===== config.mk =====
export PLATFORM = asap7
export DESIGN_NAME = force_cmd_seq
export DESIGN_NICKNAME = d
export VERILOG_FILES = /design/src/rtl/force_cmd_seq.sv
export SDC_FILE = /design/constraint.sdc
export NUM_CORES = 1
export LEC_CHECK = 0
export BUFFER_PORTS_ARGS = -buffer_cell BUFx2_ASAP7_75t_R
export CAP_MARGIN = 20
export CORE_MARGIN = 1.5
export CORE_UTILIZATION = 45
export CORNER = BC
export DETAILED_ROUTE_END_ITERATION = 10
export PLACE_DENSITY = 0.79
export RECOVER_POWER = 50
export SLEW_MARGIN = 20
export SYNTH_ARGS = -nofsm -noshare
export SYNTH_HDL_FRONTEND = slang
export SYNTH_SLANG_ARGS = --single-unit

===== constraint.sdc =====
# times in ps, capacitances in fF
create_clock -name clk -period 270 [get_ports clk]
set_input_delay 13.5 -clock clk [delete_from_list [all_inputs] [get_ports clk]]
set_output_delay 13.5 -clock clk [all_outputs]
set_load 10 [all_outputs]

===== src/rtl/force_cmd_seq.sv =====
// Force/release command sequencer: owns the per-element force-enable/value bank
// and inserts a settle window after every applied command.
module force_cmd_seq #(
  parameter int N          = 8,
  parameter int W          = 1,
  parameter int SETTLE_CYC = 2
) (
  input  logic           clk,
  input  logic           rst_n,
  input  logic           cmd_valid,
  output logic           cmd_ready,
  input  logic [1:0]     cmd_op,
  input  logic [5:0]     cmd_idx,
  input  logic [W-1:0]   cmd_val,
  output logic [N-1:0]   force_en,
  output logic [N*W-1:0] force_val,
  output logic [6:0]     force_cnt,
  output logic           busy,
  output logic           err
);
  localparam int CW = $clog2(N + 1);
  localparam int PW = $clog2(N);

  // Opcode 2'b00 is NOP: it is accepted and simply falls through every decode below.
  localparam logic [1:0] OP_FORCE   = 2'b01;
  localparam logic [1:0] OP_RELEASE = 2'b10;
  localparam logic [1:0] OP_REL_ALL = 2'b11;

  typedef enum logic [1:0] {IDLE = 2'd0, SWEEP = 2'd1, SETTLE = 2'd2} state_t;

  state_t         state_reg, state_next;
  logic [N-1:0]   en_reg, en_next;
  logic [N-1:0]   set_vec, clr_vec;
  logic [N*W-1:0] val_reg, val_next;
  logic [CW-1:0]  cnt_reg, cnt_next;
  logic [PW-1:0]  ptr_reg;
  logic [3:0]     settle_reg;
  logic           err_reg;
  logic           accept, idx_ok, do_force, do_release, do_rel_all, bad_cmd;
  logic           sweep_last, cnt_inc, cnt_dec;

  assign accept     = cmd_valid & cmd_ready;
  assign idx_ok     = ({1'b0, cmd_idx} < 7'(N));
  assign do_force   = accept && (cmd_op == OP_FORCE) && idx_ok;
  assign do_release = accept && (cmd_op == OP_RELEASE) && idx_ok;
  assign do_rel_all = accept && (cmd_op == OP_REL_ALL);
  assign bad_cmd    = accept && ((cmd_op == OP_FORCE) || (cmd_op == OP_RELEASE)) && !idx_ok;
  assign sweep_last = (ptr_reg == PW'(N - 1));

  genvar gi;
  generate
    for (gi = 0; gi < N; gi++) begin : g_elem
      assign set_vec[gi] = do_force && (cmd_idx == 6'(gi));
      assign clr_vec[gi] = (do_release && (cmd_idx == 6'(gi))) ||
                           ((state_reg == SWEEP) && (ptr_reg == PW'(gi)));
      assign en_next[gi] = set_vec[gi] | (en_reg[gi] & ~clr_vec[gi]);
      // A release keeps the last forced value so a later re-force starts from it.
      assign val_next[gi*W +: W] = set_vec[gi] ? cmd_val : val_reg[gi*W +: W];
    end
  endgenerate

  // At most one element changes per cycle, so the count moves by at most one.
  assign cnt_inc  = |(set_vec & ~en_reg);
  assign cnt_dec  = |(clr_vec & en_reg);
  assign cnt_next = cnt_reg + CW'(cnt_inc) - CW'(cnt_dec);

  always_ff @(posedge clk) begin
    if (!rst_n) begin
      state_reg <= IDLE;
    end else begin
      state_reg <= state_next;
    end
  end

  always_comb begin
    state_next = state_reg;
    case (state_reg)
      IDLE: begin
        if (do_force || do_release) begin
          state_next = SETTLE;
        end else if (do_rel_all) begin
          state_next = SWEEP;
        end
      end
      SWEEP:   if (sweep_last) state_next = SETTLE;
      SETTLE:  if (settle_reg == 4'd0) state_next = IDLE;
      default: state_next = IDLE;
    endcase
  end

  always_comb begin
    busy      = (state_reg != IDLE);
    cmd_ready = (state_reg == IDLE) && rst_n;
  end

  always_ff @(posedge clk) begin
    if (!rst_n) begin
      en_reg     <= '0;
      val_reg    <= '0;
      cnt_reg    <= '0;
      ptr_reg    <= '0;
      settle_reg <= '0;
      err_reg    <= 1'b0;
    end else begin
      en_reg  <= en_next;
      val_reg <= val_next;
      cnt_reg <= cnt_next;
      err_reg <= bad_cmd;
      if (state_reg == SWEEP) begin
        ptr_reg <= ptr_reg + PW'(1);
      end else begin
        ptr_reg <= '0;
      end
      // Load on entry; SETTLE then lasts SETTLE_CYC+1 cycles.
      if ((state_next == SETTLE) && (state_reg != SETTLE)) begin
        settle_reg <= 4'(SETTLE_CYC);
      end else if ((state_reg == SETTLE) && (settle_reg != 4'd0)) begin
        settle_reg <= settle_reg - 4'd1;
      end
    end
  end

  assign force_en  = en_reg;
  assign force_val = val_reg;
  assign force_cnt = 7'(cnt_reg);
  assign err       = err_reg;

endmodule


==> reports/qor.txt, run 1 <==
STA
--------------------------------------------------------------------------------
Count of final hold-check violations                                           0
Final period util                                                           1.02
Final-layout setup total negative slack                                 -5.32 ps
Max-slew violation total from the final report                                 0
Number of setup violations in the final report                                 1
Min setup slack post-route                                              -5.32 ps
Clock Skew                                                               3.46 ps
Headroom to the max-slew limit                                             0.752
Post-layout min period                                                    275 ps
Highest attainable clock frequency                                      3.63 GHz
Measured slew at the worst slew-check pin                                79.5 ps
Unrepaired setup endpoints after global routing                             true

FLOORPLAN
--------------------------------------------------------------------------------
Die Y                                                                    10.7 um
Number of top-level pins                                                      38
Overall die area                                                        114 um^2
Initial Utilization                                                        0.460
Width of the die                                                         10.7 um
Number of placement rows                                                      28
Core outline area                                                      58.0 um^2

SYNTH
--------------------------------------------------------------------------------
Synthesized instance count                                                   222
Register bit total from synthesis                                             30
Cell area after technology mapping                                     26.6 um^2
Sequential fraction of the synthesis area                                  0.328
Top-area cell type share of the netlist area                               0.328
Yosys cell types                                                              36
Number of warnings printed during yosys synthesis                              1
Cell type contributing the most total cell area after synthesis     DFFHQNx1_ASAP7_75t_R
Most used DFF post-synth                                            DFFHQNx1_ASAP7_75t_R
Most area-consuming cells after synthesis                           DFFHQNx1_ASAP7_75t_R 33%, INVx1_ASAP7_75t_R 6.4%, OA211x2_ASAP7_75t_R 5.3%
Share of synthesized flip-flops with an asynchronous set or reset              0
Post-synthesis average cell area                                      0.120 um^2

CLOCK TREE
--------------------------------------------------------------------------------
Clock-pin slew on the worst setup and hold paths                           23 ps
Post-CTS setup repair buffer count                                             0
CTS Root Buffer Type                                                BUFx2_ASAP7_75t_R
Inserted Clock Buffers                                                         5
Clock latency on the worst-skew pair                                       37 ps
Clock tree from TritonCTS                                                  built
Level count of the clock H-tree                                                2
Maximum root-to-sink buffer count                                              2
Number of clock sinks                                                         30

WORST SETUP PATH
--------------------------------------------------------------------------------
Setup slack, reg-to-reg                                                    -5 ps
RR Startpoint                                                       state_reg[1]
List of cells traversed by the critical path                        AND5x2, AND4x2, AO21x1, AO222x2, OR3x2, OA21x2, FAx1, XNOR2x2, XNOR2x2, AND2x2
Crit path required time                                                   299 ps
Worst r2r path cells                                                          10
Buffers plus inverters on the worst setup path                                 0
Count of cell instances traversed by the critical path                        10
Endpoint of the most critical register-to-register path               cnt_reg[2]
CP top delay family                                                 simple AND/OR/NAND/NOR gates
Type of element launching the critical path                                 flop
Highest cell delay on the worst timing path                                49 ps
Largest driver fanout on the critical path                                     5
Critical path class                                                   reg -> reg
Critical Path Slowest Stage Cell                                    DFFHQNx2_ASAP7_75t_R
WP data arrival                                                           305 ps
Endpoint class of the critical path                                         flop
Most prevalent standard cell on the critical path                   XNOR2x2_ASAP7_75t_R

ROUTING
--------------------------------------------------------------------------------
Highest routed layer                                                          M5
Wire length on M3                                                         279 um
Iteration-0 DRC Markers                                                       57
Pre-Repair DR Iteration Count                                                  2
Total Routed Length                                                       587 um
Vias per cell                                                               6.57
Total DRC errors in the routed layout                                          0
Routed wire length on M4                                                   59 um
Vias after detailed routing                                                2,226
Wire length on M2                                                         231 um
Final ANT Viol Nets                                                            0
Average wire per standard cell                                           1.73 um

FINAL LAYOUT
--------------------------------------------------------------------------------
Fill count                                                                   328
Final std cells w/o fill                                                     339
Share of cells above drive strength 1                                      0.435
Commonest non-fill, non-tap cell in the layout                      BUFx2_ASAP7_75t_R
Area of the multi-input gates                                          15.2 um^2
Sequential cell area                                                   8.78 um^2
Top library cells by usage in the layout, fill and taps aside       42 x BUFx2_ASAP7_75t_R, 39 x INVx1_ASAP7_75t_R, 28 x DFFHQNx1_ASAP7_75t_R
Antenna Diode Count                                                            0
Area growth, synth to finish                                               25.4%
Final layout net count                                                       296
Post-route core utilization                                                0.576

PWR
--------------------------------------------------------------------------------
Worst VDD drop                                                           2.40 mV
Total power                                                           0.000345 W
Leak                                                                     23.0 nW
Total power density per cell area                                   10,300 mW/mm^2

PLACEMENT
--------------------------------------------------------------------------------
Placed cell count                                                            331
Detailed placement HPWL                                                   475 um
Final weighted congestion in routability-driven placement                  0.512
Number of I/O port buffers                                                    34
Post-Place Setup Slack                                                  -7.84 ps

STATUS
--------------------------------------------------------------------------------
Result of the run                                                   complete, but fails checks
Failing checks                                                      setup timing

GRT
--------------------------------------------------------------------------------
Pin count of the biggest net entering global routing                          20
Number of global-route vias before repair                                  1,991
Wire length of the first global-routing pass                              930 um
GRT Util Overall                                                          0.0637
Total grt overflow                                                             0

MIN PATH
--------------------------------------------------------------------------------
Min-Delay Path Depth                                                           3
Sink of the worst hold path                                         settle_reg[1]
Class of the tightest hold or removal check                            in -> reg
Hold wc startpoint                                                         rst_n

RUN
--------------------------------------------------------------------------------
Count of maximum capacitance violations                                        0

-- how the worst max path moves through the flow --
stage / startpoint / to / slack (ps)
final: state_reg[1] / cnt_reg[2] / -5
after detailed placement: state_reg[0] / cnt_reg[2] / -8
after floorplan: state_reg[0] / cnt_reg[2] / -12
after global routing: state_reg[0] / cnt_reg[2] / -10
after global placement: state_reg[1] / cnt_reg[2] / -5
after CTS: state_reg[1] / cnt_reg[2] / -4
-- through the flow --
step	hold WS [ps]	area, um^2
after floorplan	16.1	26.7
after detailed placement	35.4	32.4
after global placement	35.5	32.4
after CTS	4.50	33.4
after global routing	3.02	33.4
final	4.08	33.4
-- cell type report --
type	count	share of cell area
clock buffers	7	0.0249
inverters	39	0.0511
multi-input cells	140	0.455
flip-flops and latches	30	0.263
well taps	56	0.0489
tie cells	3	0.00393
repair buffers	64	0.153
-- synth_stat cells (2+ instances only) --
cell                  instances
AOI211x1_ASAP7_75t_R          2
AND2x2_ASAP7_75t_R           13
INVx1_ASAP7_75t_R            39
NAND2x1_ASAP7_75t_R          11
DFFHQNx1_ASAP7_75t_R         30
OR2x2_ASAP7_75t_R             2
AND5x2_ASAP7_75t_R            2
OR3x1_ASAP7_75t_R             7
AO32x1_ASAP7_75t_R            6
AND4x2_ASAP7_75t_R            3
AND3x1_ASAP7_75t_R           13
AND5x1_ASAP7_75t_R            5
XNOR2x2_ASAP7_75t_R           2
OA211x2_ASAP7_75t_R          12
OA21x2_ASAP7_75t_R            8
AO21x1_ASAP7_75t_R           13
BUFx2_ASAP7_75t_R             8
OR4x1_ASAP7_75t_R             4
BUFx3_ASAP7_75t_R             3
NOR2x1_ASAP7_75t_R           11
AO221x1_ASAP7_75t_R           3
AND4x1_ASAP7_75t_R            6
AOI21x1_ASAP7_75t_R           5
NOR3x1_ASAP7_75t_R            2
-- timing repair --
action                     in CTS  in global routing
hold endpoints to repair        1                  0
pin swaps                       1                  1
hold buffers                    1                  0
setup endpoints to repair       1                  1
resized for setup               4                  0
-- kinds of logic (layout without fill, tap and decap cells) --
kind of cell | after synthesis | after routing | share of synthesized area
compound gates | 53 | 53 | 0.224
xor+xnor | 3 | 3 | 0.0181
fa+ha+maj | 1 | 1 | 0.00766
buf+inv | 51 | 110 | 0.101
flops | 30 | 30 | 0.328
other cells | 1 | 3 | 0.00164
simple gates | 83 | 83 | 0.319
-- worst register-to-register path, delay by kind of cell (launching register included) --
| family | cells | stage delay [ps] |
|---|---|---|
| XOR/XNOR | 2 | 49 |
| AO/OA/AOI/OAI | 3 | 70 |
| AND/OR/NAND/NOR | 4 | 82 |
| adder cells (fa/ha/maj) | 1 | 17 |
| flip-flops | 1 | 49 |
-- metal layers --
layer / global-route usage / vias to the layer above
M4: 0.0258 / 21
M2: 0.141 / 1174
M6: 0 / 0
M1: - / 893
M7: 0 / -
M3: 0.127 / 138
M5: 0.0141 / 0
-- power breakdown --
part	internal, W	switching, W
clock network	0.0000747	0.0000591
registers	0.000168	0.00000120
logic	0.0000155	0.0000271
total	0.000258	0.0000874
No activity file was read; power rests on OpenSTA's default activity.
==> run 2, diff against run 1 <==
- BUFFER_PORTS_ARGS: -buffer_cell BUFx2_ASAP7_75t_R -> not set
- DONT_BUFFER_PORTS: not set -> 1
- GPL_ROUTABILITY_DRIVEN: not set -> 0
- PLACE_DENSITY: 0.79 -> 0.72
==> run 2 against run 1 <==
- the run still ends with setup timing unresolved
- largest power group unchanged
- sequential share of layout area decreased by 0.14 points
- fmax up 0.18%
- critical path depth unchanged
- global-route usage grew 0.41 points
- via count rose by 3.2%
- setup slack better by 0.49 ps
- clock skew down 0.76 ps
- non-clock buffer count grew 9
- largest cell class unchanged
==> reports/qor.txt, run 2 (synthesis results as in run 1) <==
STA
----------------------------------------------------------------------------
Highest attainable clock frequency                                  3.64 GHz
Headroom to the max-slew limit                                         0.751
Post-layout min period                                                275 ps
Minimum hold slack                                                   2.29 ps
Number of setup violations in the final report                             1
Min setup slack post-route                                          -4.83 ps
Final period util                                                       1.02
Count of final hold-check violations                                       0
Measured slew at the worst slew-check pin                            79.8 ps
Final-layout setup total negative slack                             -4.83 ps
Max-slew violation total from the final report                             0
Clock Skew                                                           2.70 ps
Unrepaired setup endpoints after global routing                         true

ROUTING
----------------------------------------------------------------------------
Routed wire length on M4                                               79 um
Highest routed layer                                                      M5
Total Routed Length                                                   614 um
Wire length on M2                                                     226 um
Pre-Repair DR Iteration Count                                              4
Iteration-0 DRC Markers                                                   53
Vias per cell                                                           6.60
Final ANT Viol Nets                                                        0
Wire length on M3                                                     292 um
Total DRC errors in the routed layout                                      0
Vias after detailed routing                                            2,297
Average wire per standard cell                                       1.76 um

FLOORPLAN
----------------------------------------------------------------------------
Initial Utilization                                                    0.460
Width of the die                                                     10.7 um
Core outline area                                                  58.0 um^2
Number of placement rows                                                  28
Number of top-level pins                                                  38
Die Y                                                                10.7 um
Overall die area                                                    114 um^2

PWR
----------------------------------------------------------------------------
Leak                                                                 23.3 nW
Worst VDD drop                                                       1.76 mV
Total power density per cell area                               8690 mW/mm^2

CLOCK TREE
----------------------------------------------------------------------------
Inserted Clock Buffers                                                     5
CTS Root Buffer Type                                            BUFx2_ASAP7_75t_R
Clock latency on the worst-skew pair                                   37 ps
Clock tree from TritonCTS                                              built
Level count of the clock H-tree                                            2
Number of clock sinks                                                     30
Clock-pin slew on the worst setup and hold paths                       21 ps
Maximum root-to-sink buffer count                                          2

FINAL LAYOUT
----------------------------------------------------------------------------
Commonest non-fill, non-tap cell in the layout                  BUFx2_ASAP7_75t_R
Area growth, synth to finish                                           26.1%
Final layout net count                                                   305
Share of cells above drive strength 1                                  0.449
Antenna Diode Count                                                        0
Top library cells by usage in the layout, fill and taps aside   58 x BUFx2_ASAP7_75t_R, 39 x INVx1_ASAP7_75t_R, 28 x DFFHQNx1_ASAP7_75t_R

PLACEMENT
----------------------------------------------------------------------------
Number of I/O port buffers                                                 0
Detailed placement HPWL                                               460 um

WORST SETUP PATH
----------------------------------------------------------------------------
Buffers plus inverters on the worst setup path                             0
CP top delay family                                             simple AND/OR/NAND/NOR gates
Type of element launching the critical path                             flop
List of cells traversed by the critical path                    AND5x2, AND4x2, AO21x1, AO222x2, OR3x2, OA21x2, FAx1, XNOR2x2, XNOR2x2, AND2x2
Largest driver fanout on the critical path                                 5
Critical path class                                               reg -> reg
Critical Path Slowest Stage Cell                                DFFHQNx2_ASAP7_75t_R
Crit path required time                                               300 ps
WP data arrival                                                       305 ps
Most prevalent standard cell on the critical path               XNOR2x2_ASAP7_75t_R
Highest cell delay on the worst timing path                            51 ps
Endpoint class of the critical path                                     flop

STATUS
----------------------------------------------------------------------------
Result of the run                                               complete, but fails checks
Failing checks                                                  setup timing

RUN
----------------------------------------------------------------------------
Count of maximum capacitance violations                                    0

GRT
----------------------------------------------------------------------------
Number of global-route vias before repair                              2,171
Pin count of the biggest net entering global routing                      25
GRT Util Overall                                                      0.0678
Total grt overflow                                                         0
Wire length of the first global-routing pass                          983 um

MIN PATH
----------------------------------------------------------------------------
Class of the tightest hold or removal check                        in -> reg

-- run 2: changes by cell type in the layout (fill, tap and decap cells not counted), sizes merged --
| cell | before | now |
|---|---|---|
| BUF | 71 | 80 |
-- run 2: layer usage --
metal  up-vias  global-route usage
M1         911                   -
M2        1205               0.144
M3         159               0.134
M4          22              0.0326
M5           0              0.0182
M6           0                   0
M7           -                   0
-- run 2: path summary, 6_finish.rpt --
kind,startpoint,endpoint,slack [ps],depth (start not counted)
hold / removal,rst_n,cnt_reg[2],2,3
setup reg to reg,state_reg[1],cnt_reg[2],-5,10
hold reg to reg,cnt_reg[0],cnt_reg[0],46,2
setup / recovery,state_reg[1],cnt_reg[2],-5,10
-- run 2: final cells by class --
cell class / count / area (um^2)
clock buffers: 7 / 0.510
fillers: 321 / 24.4
inverters: 39 / 1.71
multi-input cells: 140 / 15.1
flip-flops and latches: 30 / 8.78
well taps: 56 / 1.63
tie cells: 3 / 0.131
repair buffers: 73 / 5.67
-- run 2: timing repair --
| item | 4_1_cts | 5_1_grt |
|---|---|---|
| setup buffers | 2 | 0 |
| gates resized for setup | 2 | 0 |
| setup endpoints to repair | 1 | 1 |
| hold endpoints to repair | 23 | 0 |
| pin swaps | 1 | 0 |
| hold buffers | 40 | 0 |
-- run 2: report_power, final --
group          internal [W]  switching [W]
Clock             0.0000343      0.0000558
Combinational     0.0000126      0.0000202
Sequential         0.000168     0.00000124
Total              0.000215      0.0000772
-- run 2: tightest hold or removal path, cell delays in order --
cell and delay, ps:
BUFx2_ASAP7_75t_R 12, BUFx2_ASAP7_75t_R 12, AND2x2_ASAP7_75t_R 14
-- run 2: metrics by stage --
stage / cell area [um^2] / cells / total power, W / worst slack [ps] / utilization
final: 33.6 / 348 / 0.000292 / -4.83 / 0.579
after global routing: 33.6 / 348 / 0.000297 / -10.2 / 0.579
after CTS: 33.7 / 348 / 0.000292 / -3.42 / 0.582
after detailed placement: 30.1 / 299 / 0.000204 / -10.5 / 0.519
after global placement: 30.1 / 299 / 0.000203 / -7.01 / 0.519
after floorplan: 26.7 / 224 / 0.000205 / -12.1 / -
